<file path="config.mk">
export PLATFORM = ihp-sg13g2
export DESIGN_NAME = cacheline_burst_adaptor
export DESIGN_NICKNAME = d
export VERILOG_FILES = /design/src/rtl/cacheline_burst_adaptor.sv
export SDC_FILE = /design/constraint.sdc
export NUM_CORES = 1
export LEC_CHECK = 0
export ABC_AREA = 1
export BUFFER_PORTS_ARGS = -buffer_cell sg13g2_buf_2
export CORE_MARGIN = 20
export CORE_UTILIZATION = 58
export CTS_CLUSTER_SIZE = 6
export DETAILED_ROUTE_END_ITERATION = 10
export PLACE_DENSITY_LB_ADDON = 0.12
export SLEW_MARGIN = 20
export SYNTH_ARGS = -nofsm -noshare
export SYNTH_HDL_FRONTEND = slang
export SYNTH_SLANG_ARGS = --single-unit
export TNS_END_PERCENT = 30
</file>
<file path="constraint.sdc">
create_clock -name clk -period 22.3 [get_ports clk]
set_input_delay 4.46 -clock clk [delete_from_list [all_inputs] [get_ports clk]]
set_output_delay 4.46 -clock clk [all_outputs]
set_load 0.02 [all_outputs]
</file>
<file path="src/rtl/cacheline_burst_adaptor.sv">
// rtl/cacheline_burst_adaptor.sv - cache line to burst memory bus adaptor
//
// Converts whole-line cache requests into BEATS = LINE_WIDTH/BURST_WIDTH
// memory beats. Beats are always in ascending order, so beat 0 is line bits
// [BURST_WIDTH-1:0]. The memory may leave gaps between beats.
//
// Ports:
//   clk, rst           rising-edge clock, asynchronous active-high reset
//   address_i          line request byte address from the cache
//   read_i, write_i    line read / write request (read wins when both are high)
//   line_i             line write data
//   line_o             assembled read line, held until the next read beat
//   resp_o             one-cycle transaction complete pulse
//   address_o          line-aligned burst address to memory
//   read_o, write_o    burst read / write request
//   burst_o            write beat data, valid for the whole WRITE state
//   burst_i            read beat data
//   resp_i             memory beat handshake, one beat per high cycle
module cacheline_burst_adaptor #(
  parameter int LINE_WIDTH  = 256,
  parameter int BURST_WIDTH = 64,
  parameter int ADDR_WIDTH  = 32
) (
  input  logic                   clk,
  input  logic                   rst,
  input  logic [ADDR_WIDTH-1:0]  address_i,
  input  logic                   read_i,
  input  logic                   write_i,
  input  logic [LINE_WIDTH-1:0]  line_i,
  output logic [LINE_WIDTH-1:0]  line_o,
  output logic                   resp_o,
  output logic [ADDR_WIDTH-1:0]  address_o,
  output logic                   read_o,
  output logic                   write_o,
  output logic [BURST_WIDTH-1:0] burst_o,
  input  logic [BURST_WIDTH-1:0] burst_i,
  input  logic                   resp_i
);

  localparam int BEATS = LINE_WIDTH / BURST_WIDTH;
  localparam int OFS   = $clog2(LINE_WIDTH / 8);
  localparam int CW    = (BEATS > 1) ? $clog2(BEATS) : 1;
  localparam logic [CW-1:0] LAST = CW'(BEATS - 1);

  generate
    if ((BEATS < 2) || ((BEATS & (BEATS - 1)) != 0) ||
        (BEATS * BURST_WIDTH != LINE_WIDTH)) begin : g_param_check
      $error("cacheline_burst_adaptor: LINE_WIDTH/BURST_WIDTH must be a power of two >= 2");
    end
  endgenerate

  typedef enum logic [1:0] {IDLE, READ, WRITE, DONE} state_t;

  state_t                state;
  logic [CW-1:0]         cnt;
  // Write data lives in its own buffer so a write never disturbs line_o.
  logic [LINE_WIDTH-1:0] wr_buf;
  logic [ADDR_WIDTH-1:0] aligned_addr;

  assign aligned_addr = {address_i[ADDR_WIDTH-1:OFS], {OFS{1'b0}}};

  // Decoded from registers only; zero outside WRITE so reset/idle drive 0.
  assign burst_o = (state == WRITE) ? wr_buf[cnt*BURST_WIDTH +: BURST_WIDTH]
                                    : '0;

  always_ff @(posedge clk or posedge rst) begin
    if (rst) begin
      state     <= IDLE;
      cnt       <= '0;
      wr_buf    <= '0;
      line_o    <= '0;
      address_o <= '0;
      read_o    <= 1'b0;
      write_o   <= 1'b0;
      resp_o    <= 1'b0;
    end else begin
      resp_o <= 1'b0;
      case (state)
        IDLE: begin
          if (read_i) begin
            address_o <= aligned_addr;
            read_o    <= 1'b1;
            state     <= READ;
          end else if (write_i) begin
            address_o <= aligned_addr;
            wr_buf    <= line_i;
            write_o   <= 1'b1;
            state     <= WRITE;
          end
        end
        READ: begin
          if (resp_i) begin
            line_o[cnt*BURST_WIDTH +: BURST_WIDTH] <= burst_i;
            // Stop at the last beat instead of letting cnt wrap.
            if (cnt == LAST) begin
              read_o <= 1'b0;
              resp_o <= 1'b1;
              state  <= DONE;
            end else begin
              cnt <= cnt + CW'(1);
            end
          end
        end
        WRITE: begin
          if (resp_i) begin
            if (cnt == LAST) begin
              write_o <= 1'b0;
              resp_o  <= 1'b1;
              state   <= DONE;
            end else begin
              cnt <= cnt + CW'(1);
            end
          end
        end
        DONE: begin
          cnt   <= '0;
          state <= IDLE;
        end
        default: state <= IDLE;
      endcase
    end
  end

endmodule
</file>
==> results.sh, run 1 <==
export IMPL_die_area_um2=103000
export IMPL_die_w_um=321
export IMPL_dp_cells=3424
export IMPL_cts_hold_buf=0
export IMPL_crit_arrival_ns=2.04
export IMPL_nets=3891
export IMPL_max_freq_ghz=0.154
export IMPL_regToRegEndpoint="wr_buf[114]"
export IMPL_slew_headroom_pct=83.3
export IMPL_cts_buffers=108
export IMPL_dp_hpwl_um=86400
export IMPL_synthSimpleGateAreaFrac_pct=13.9
export IMPL_rsz0062_at_grt="false"
export IMPL_power_density_nw_per_um2=74.1
export IMPL_clkTransAtPathRegs_ns=0.02
export IMPL_final_antenna_net_count=0
export IMPL_setup_viol=0
export IMPL_cp_max_fo=8
export IMPL_num_vias=20400
export IMPL_p_leak_nw=1820
export IMPL_wl_metal3_um=50300
export IMPL_synth_compound_area_share_pct=14.2
export IMPL_crit_start="cnt[0]"
export IMPL_yosys_cell_types_count=21
export IMPL_start_util_pct=59.2
export IMPL_cts_repair_resized=0
export IMPL_finalSetupTns_ns=0
export IMPL_worst_slack_ns=15.80
export IMPL_drt_pass1_iter_count=5
export IMPL_metal2_length_um=52700
export IMPL_synthTopCellsByCount="546 x dfrbpq_1, 439 x nor2_1, 353 x inv_1"
export IMPL_drive_gt1_share_pct=27.7
export IMPL_critPathMaxStageDelay_ns=0.36
export IMPL_final_hold_viol_count=0
export IMPL_synth_comb_area_leader="compound AO/OA/AOI/OAI gates"
export IMPL_core_um2=77500
export IMPL_grt_ovfl_total=0
export IMPL_crit_end="burst_o[0]"
export IMPL_synth_area_leaders="dfrbpq_1 58%, nor2_1 6.9%, a21oi_1 6.1%"
export IMPL_clkLatencyLatePin_ns=0.33
export IMPL_vdd_drop_max_v=0.00322
export IMPL_synth_top_area_cell="dfrbpq_1"
export IMPL_vias_per_cell=5.77
export IMPL_port_buffers=701
export IMPL_min_path_type="flop to flop"
export IMPL_critical_path_startpoint_type="flop"
export IMPL_grt_pass1_vias=21400
export IMPL_reg2reg_depth=13
export IMPL_synth_ff_type="dfrbpq_1"
export IMPL_grt_pass1_wl_um=157000
export IMPL_grt_usage_pct=13.1
export IMPL_fin_crit_ns=6.50
export IMPL_root_buffer="buf_16"
export IMPL_n_fill_cell=3501
export IMPL_route_detailed_drc=0
export IMPL_crit_chain="nor2_1 > buf_1 > buf_1 > buf_1 > nand2_1 > o21ai_1 > nor2_1 > nor2_1 > buf_2"
export IMPL_antenna_found_initial=0
export IMPL_synth_top_area_share_pct=58.3
export IMPL_r2r_start="state[0]"
export IMPL_dr_wl_metal4_um=3870
export IMPL_slew_viol_final=0
export IMPL_synthMuxAreaShare_pct=0
export IMPL_p_total_mw=4.10
export IMPL_ys_warnings_count=1
export IMPL_die_h_um=321
export IMPL_critical_path_class="flop to output pin"
export IMPL_slowest_stage="nor2_1"
export IMPL_routedWlPerCell_um=30.2
export IMPL_postCtsSetupRepairBufs=0
export IMPL_clkSinkCount=546
export IMPL_cts_buffer_depth=3
export IMPL_fin_cells=3537
export IMPL_fin_skew_ns=0.00592
export IMPL_endpoint_kind="output pin"
export IMPL_cap_violations=0
export IMPL_worst_pin_slew_ns=0.419
export IMPL_num_rows=73
export IMPL_finalCritPeriodShare_pct=29.2
export IMPL_routabilityCongestion=0.612
export IMPL_n_tap_cell=0
export IMPL_drt_total_wl_um=107000
export IMPL_rrSetupSlack_ns=19.74
export IMPL_dp_slack_ns=15.62
export IMPL_drt_iter0_drc=1060
export IMPL_grt_max_degree=17
export IMPL_netlist_area_um2=45900
export IMPL_synthToLayoutAreaGrowth_pct=20.7
export IMPL_n_antenna_cell=0
export IMPL_synth_seq_area_share_pct=58.3
export IMPL_synth_xor_area_share_pct=0.0316
export IMPL_io_pins=712
export IMPL_synth_cells=2579
export IMPL_outcome="finished with violations"
export IMPL_violations="fanout limit"
export IMPL_cts_tree="built"
export IMPL_ctsHtreeMaxLevel=4
export IMPL_required_ns=17.84
export IMPL_fanout_violations=1
export IMPL_syn_avg_cell_area_um2=17.8
export IMPL_ys_seq_elements=546
export IMPL_yosysMostFrequentCell="dfrbpq_1"
[cells in the final DEF, fill, tap and decap left out]
| master | count |
|---|---|
| buf_1 | 310 |
| a21oi_2 | 77 |
| o21ai_1 | 286 |
| nor2_2 | 81 |
| nand2_1 | 298 |
| buf_16 | 113 |
| nand3b_1 | 1 |
| a21oi_1 | 310 |
| nor2_1 | 439 |
| nand2b_1 | 2 |
| nand2_2 | 6 |
| xnor2_1 | 1 |
| buf_2 | 701 |
| nand3_1 | 5 |
| nor2b_2 | 1 |
| dfrbpq_1 | 546 |
| tielo | 5 |
| inv_4 | 2 |
| inv_1 | 353 |
[metal layers]
layer   part of all wire (%)  global-route usage, %  up-vias
Metal3                    47                   22.0      424
Metal5                 0.060                 0.0299        -
Metal2                    49                   30.6     9531
Metal1                     -                      -    10500
Metal4                   3.6                  0.543        4
[worst max-delay path, delay by kind of cell, from the launching register on]
kind            cells  cell delay, ns
flops               1            0.22
compound gates      1            0.08
buf+inv             4            0.77
simple gates        4            0.64
[flip-flops by register name (all words and copies together) (netlist names)]
| name | cells |
|---|---|
| wr_buf | 256 |
| state | 2 |
| write_o | 1 |
| line_o | 256 |
| cnt | 2 |
| resp_o | 1 |
| address_o | 27 |
| read_o | 1 |
[kinds of logic after synthesis]
| kind of cell | count (synthesis) |
|---|---|
| compound gates | 673 |
| xor+xnor | 1 |
| buf+inv | 525 |
| other cells | 1 |
| simple gates | 833 |
| flops | 546 |
[per-stage QoR]
| stage | area [um^2] | hold slack (ns) | utilization (%) |
|---|---|---|---|
| final | 55400 | 0.285 | 71.5 |
| after global routing | 55400 | 0.299 | 71.5 |
| after CTS | 55400 | 0.288 | 71.5 |
| after detailed placement | 50300 | 0.281 | 64.9 |
| after global placement | 50300 | 0.278 | 64.9 |
| after floorplan | 45900 | 0.266 | - |
[how the worst min path moves through the flow]
stage                                to  cells past startpoint     startpoint  slack, ns
final                        wr_buf[98]                      2     wr_buf[98]       0.28
after global placement       wr_buf[99]                      2     wr_buf[99]       0.28
after CTS                 address_o[25]                      2  address_o[25]       0.29
after detailed placement  address_o[25]                      2  address_o[25]       0.28
after global routing         wr_buf[69]                      2     wr_buf[69]       0.30
after floorplan             wr_buf[100]                      2    wr_buf[100]       0.27
[where the power goes]
part           switching (mW)  total [mW]  internal [mW]
Combinational           0.626       0.980          0.354
Clock                   0.318        1.05          0.733
Sequential              0.147        2.07           1.92
[cell type report]
class | instances | area, um^2 | area share (%)
sequential | 546 | 26700 | 48.3
multi-input combinational | 1507 | 12900 | 23.3
timing repair buffer | 1011 | 8610 | 15.5
clock buffer | 113 | 5130 | 9.25
inverter | 355 | 1940 | 3.51
tie | 5 | 36.3 | 0.0655
Power figures use the tool's default switching activity.
==> inputs of run 2 (changes only) <==
--- a/config.mk
+++ b/config.mk
@@ -8,7 +8,7 @@
 export ABC_AREA = 1
 export BUFFER_PORTS_ARGS = -buffer_cell sg13g2_buf_2
 export CORE_MARGIN = 20
-export CORE_UTILIZATION = 58
+export CORE_UTILIZATION = 54
 export CTS_CLUSTER_SIZE = 6
 export DETAILED_ROUTE_END_ITERATION = 10
 export PLACE_DENSITY_LB_ADDON = 0.12
==> constraint.sdc (replaced) <==
create_clock -name clk -period 6.45 [get_ports clk]
set_input_delay 1.29 -clock clk [delete_from_list [all_inputs] [get_ports clk]]
set_output_delay 1.29 -clock clk [all_outputs]
set_load 0.02 [all_outputs]
==> results.sh, run 2 (synthesis results as in run 1) <==
export IMPL_nets=3892
export IMPL_synthToLayoutAreaGrowth_pct=20.7
export IMPL_grt_pass1_wl_um=159000
export IMPL_cap_violations=0
export IMPL_holdWs_ns=0.286
export IMPL_reg_largest_list="line_o: 256 flops, wr_buf: 256 flops, address_o: 27 flops"
export IMPL_top_usage_layer="Metal2"
export IMPL_grt_use_metal4_pct=0.0883
export IMPL_fin_skew_ns=0.00907
export IMPL_grt_usage_pct=12.4
export IMPL_rsz0062_at_grt="false"
export IMPL_p_leak_nw=2170
export IMPL_drt_pass1_iter_count=5
export IMPL_antenna_found_initial=0
export IMPL_grt_pass1_vias=21200
export IMPL_clkSinkCount=546
export IMPL_min_path_type="flop to flop"
export IMPL_dp_hpwl_um=87400
export IMPL_drt_iter0_drc=1144
export IMPL_die_area_um2=110000
export IMPL_final_util_pct=66.3
export IMPL_cts_buffer_depth=3
export IMPL_grt_max_degree=17
export IMPL_whs_path_depth=2
export IMPL_grt_util_metal3_pct=21.0
export IMPL_min_to="wr_buf[36]"
export IMPL_fin_cells=3538
export IMPL_worst_pin_slew_ns=0.453
export IMPL_cp_max_fo=8
export IMPL_endpoint_kind="output pin"
export IMPL_drt_total_wl_um=108000
export IMPL_port_buffers=701
export IMPL_n_antenna_cell=0
export IMPL_max_freq_ghz=0.271
export IMPL_crit_arrival_ns=2.40
export IMPL_route_detailed_drc=0
export IMPL_cts_hold_buf=0
export IMPL_setup_viol=0
export IMPL_critical_path_startpoint_type="flop"
export IMPL_layout_common_cells="702 x buf_2, 546 x dfrbpq_1, 439 x nor2_1, 352 x inv_1"
export IMPL_fin_crit_ns=3.69
export IMPL_die_h_um=331
export IMPL_r2r_start="state[0]"
export IMPL_core_um2=83600
export IMPL_fanout_violations=1
export IMPL_slew_viol_final=0
export IMPL_dp_slack_ns=3.00
export IMPL_final_antenna_net_count=0
export IMPL_postCtsSetupRepairBufs=0
export IMPL_critical_path_class="flop to output pin"
export IMPL_stdcell_area_um2=55400
export IMPL_drive_gt1_share_pct=27.8
export IMPL_rrSetupSlack_ns=4.04
export IMPL_outcome="finished with violations"
export IMPL_final_common_cell="buf_2"
export IMPL_power_density_nw_per_um2=256
export IMPL_cts_tree="built"
export IMPL_io_pins=712
export IMPL_reg2reg_depth=12
export IMPL_final_hold_viol_count=0
export IMPL_n_tap_cell=0
export IMPL_finalSetupTns_ns=0
export IMPL_root_buffer="buf_16"
export IMPL_hp_start="wr_buf[36]"
export IMPL_grt_use_metal2_pct=29.4
export IMPL_num_vias=20300
export IMPL_cts_buffers=108
export IMPL_ctsHtreeMaxLevel=4
export IMPL_clkTransAtPathRegs_ns=0.02
export IMPL_start_util_pct=54.9
export IMPL_routedWlPerCell_um=30.5
export IMPL_p_total_mw=14.2
export IMPL_worst_slack_ns=2.76
export IMPL_slew_headroom_pct=81.9
export IMPL_num_rows=76
export IMPL_vdd_drop_max_v=0.00416
export IMPL_clkLatencyLatePin_ns=0.33
export IMPL_regToRegEndpoint="wr_buf[231]"
export IMPL_vias_per_cell=5.75
export IMPL_grt_ovfl_total=0
export IMPL_required_ns=5.16
export IMPL_dp_cells=3425
export IMPL_placed_area_um2=50300
export IMPL_finalCritPeriodShare_pct=57.2
export IMPL_cts_repair_resized=0
export IMPL_violations="fanout limit"
export IMPL_n_fill_cell=4098
export IMPL_routabilityCongestion=0.633
export IMPL_die_w_um=331
run 2: worst max-delay path: stages (launching register included):
cell and delay (ns):
dfrbpq_1 0.24, inv_4 0.05, nor2_2 0.15, buf_1 0.22, buf_1 0.24, buf_1 0.22
buf_1 0.22, buf_1 0.18, buf_1 0.15, nand2_1 0.07, o21ai_1 0.05, nor2_1 0.09
nor2_1 0.07, buf_2 0.11
run 2: power by group:
| part | total (mW) | internal [mW] | switching, mW |
|---|---|---|---|
| registers | 7.14 | 6.65 | 0.488 |
| logic | 3.40 | 1.23 | 2.17 |
| clock network | 3.64 | 2.54 | 1.10 |
run 2: final cells by class:
cell class	instances	area (um^2)	share of cell area [%]
sequential	546	26700	48.3
multi-input combinational	1507	12900	23.3
timing repair buffer	1012	8620	15.6
clock buffer	113	5130	9.25
inverter	355	1950	3.51
tie	5	36.3	0.0655
run 2: worst max-delay path by stage:
stage | from | endpoint | slack (ns) | cells after the start
2_1_floorplan | rst | address_o[10] | 0.34 | 1
3_3_place_gp | read_i | wr_buf[232] | 3.05 | 13
3_5_place_dp | read_i | wr_buf[231] | 3.00 | 13
4_1_cts | cnt[0] | burst_o[53] | 2.64 | 13
5_1_grt | cnt[0] | burst_o[54] | 2.48 | 13
6_report | cnt[0] | burst_o[54] | 2.76 | 13
run 2: metal layers:
metal   wire [um]  share of wire, %
Metal2      54300                50
Metal3      50900                47
Metal4       2570               2.4
Metal5         38             0.035
==> inputs of run 3 (changes only) <==
--- a/config.mk
+++ b/config.mk
@@ -8,7 +8,7 @@
 export ABC_AREA = 1
 export BUFFER_PORTS_ARGS = -buffer_cell sg13g2_buf_2
 export CORE_MARGIN = 20
-export CORE_UTILIZATION = 54
+export CORE_UTILIZATION = 49
 export CTS_CLUSTER_SIZE = 6
 export DETAILED_ROUTE_END_ITERATION = 10
 export PLACE_DENSITY_LB_ADDON = 0.12
==> constraint.sdc (replaced) <==
create_clock -name clk -period 3.17 [get_ports clk]
set_input_delay 0.634 -clock clk [delete_from_list [all_inputs] [get_ports clk]]
set_output_delay 0.634 -clock clk [all_outputs]
set_load 0.02 [all_outputs]
==> results.sh, run 3 (synthesis results as in run 1) <==
export IMPL_outcome="finished with violations"
export IMPL_violations="fanout limit"
export IMPL_vias_per_cell=5.70
export IMPL_root_buffer="buf_16"
export IMPL_clkTransAtPathRegs_ns=0.02
export IMPL_die_area_um2=120000
export IMPL_min_path_type="flop to flop"
export IMPL_multi_input_area_um2=12900
export IMPL_num_rows=80
export IMPL_p_leak_nw=2700
export IMPL_routabilityCongestion=0.642
export IMPL_postCtsSetupRepairBufs=0
export IMPL_cap_violations=0
export IMPL_dp_hpwl_um=90000
export IMPL_final_antenna_net_count=0
export IMPL_grt_max_degree=17
export IMPL_ff_latch_area_um2=26700
export IMPL_cp_max_fo=8
export IMPL_drive_gt1_share_pct=28.1
export IMPL_reg_largest_list="line_o: 256 flops, wr_buf: 256 flops, address_o: 27 flops"
export IMPL_start_util_pct=49.6
export IMPL_nets=3904
export IMPL_power_density_nw_per_um2=520
export IMPL_final_common_cell="buf_2"
export IMPL_routedWlPerCell_um=31.1
export IMPL_slew_viol_final=0
export IMPL_setup_viol=0
export IMPL_antenna_found_initial=0
export IMPL_stdcell_area_um2=55500
export IMPL_critical_path_startpoint_type="flop"
export IMPL_grt_usage_pct=11.7
export IMPL_cts_tree="built"
export IMPL_port_buffers=701
export IMPL_crit_arrival_ns=1.90
export IMPL_cts_buffers=108
export IMPL_grt_ovfl_total=0
export IMPL_cts_buffer_depth=3
export IMPL_n_tap_cell=0
export IMPL_vdd_drop_max_v=0.00655
export IMPL_drt_pass1_iter_count=5
export IMPL_final_hold_viol_count=0
export IMPL_finalCritPeriodShare_pct=79.9
export IMPL_clkLatencyLatePin_ns=0.34
export IMPL_grt_pass1_vias=21400
export IMPL_critical_path_class="flop to output pin"
export IMPL_cts_hold_buf=0
export IMPL_fanout_violations=1
export IMPL_die_h_um=346
export IMPL_clkSinkCount=546
export IMPL_required_ns=2.54
export IMPL_layout_common_cells="714 x buf_2, 546 x dfrbpq_1, 439 x nor2_1, 352 x inv_1, 310 x a21oi_1"
export IMPL_n_antenna_cell=0
export IMPL_placed_area_um2=50400
export IMPL_route_detailed_drc=0
export IMPL_worst_pin_slew_ns=0.451
export IMPL_grt_pass1_wl_um=161000
export IMPL_drt_iter0_drc=914
export IMPL_die_w_um=346
export IMPL_n_fill_cell=4896
export IMPL_rsz0062_at_grt="false"
export IMPL_fin_crit_ns=2.53
export IMPL_io_pins=712
export IMPL_max_freq_ghz=0.395
export IMPL_fin_skew_ns=0.00726
export IMPL_synthToLayoutAreaGrowth_pct=21.1
export IMPL_endpoint_kind="output pin"
export IMPL_ctsHtreeMaxLevel=4
export IMPL_slew_headroom_pct=82.0
export IMPL_drt_total_wl_um=110000
export IMPL_core_um2=92500
export IMPL_finalSetupTns_ns=0
export IMPL_cts_repair_resized=0
export IMPL_num_vias=20200
-- run 3: final timing paths --
| kind | startpoint | end | slack [ns] | cells after the start |
|---|---|---|---|---|
| max | cnt[0] | burst_o[50] | 0.64 | 8 |
| min | wr_buf[124] | wr_buf[124] | 0.28 | 2 |
| max reg2reg | cnt[0] | line_o[5] | 1.21 | 8 |
| min reg2reg | wr_buf[124] | wr_buf[124] | 0.28 | 2 |
| max in group asynchronous | rst | wr_buf[236] | 1.64 | 6 |
| min in group asynchronous | rst | line_o[129] | 0.54 | 2 |
-- run 3: layout make-up --
type,count,share of cell area (%)
clock buffers,113,9.23
repair buffers,1024,15.8
flip-flops and latches,546,48.2
tie cells,5,0.0653
multi-input cells,1507,23.3
inverters,355,3.52
-- run 3: stage by stage --
step	worst slack (ns)	std cells	hold WS [ns]	total power, mW	util, %
finish	0.639	3550	0.285	28.9	60.1
global route	0.442	3550	0.299	30.1	60.1
CTS	0.522	3550	0.287	29.0	60.1
detailed placement	0.939	3437	0.280	21.5	54.5
global placement	0.967	3437	0.277	21.3	54.5
floorplan	1.13	2583	0.266	18.9	-
-- run 3: critical path: stages, from the launching register on --
cell and delay, ns:
dfrbpq_1 0.22, nor2_1 0.38, buf_1 0.27, buf_1 0.25, nand2_1 0.09, o21ai_1 0.08, nor2_1 0.08, nor2_1 0.07
buf_2 0.12
-- run 3: power by group --
group	switching, mW	internal [mW]
Combinational	4.40	2.51
Clock	2.25	5.16
Sequential	1.02	13.5
-- run 3: layer usage --
| layer | global-route usage, % | wire length [um] | vias up |
|---|---|---|---|
| Metal5 | 0 | 0 | - |
| Metal4 | 0.200 | 1930 | 0 |
| Metal3 | 20.4 | 53500 | 230 |
| Metal2 | 26.8 | 54800 | 9511 |
| Metal1 | - | - | 10500 |
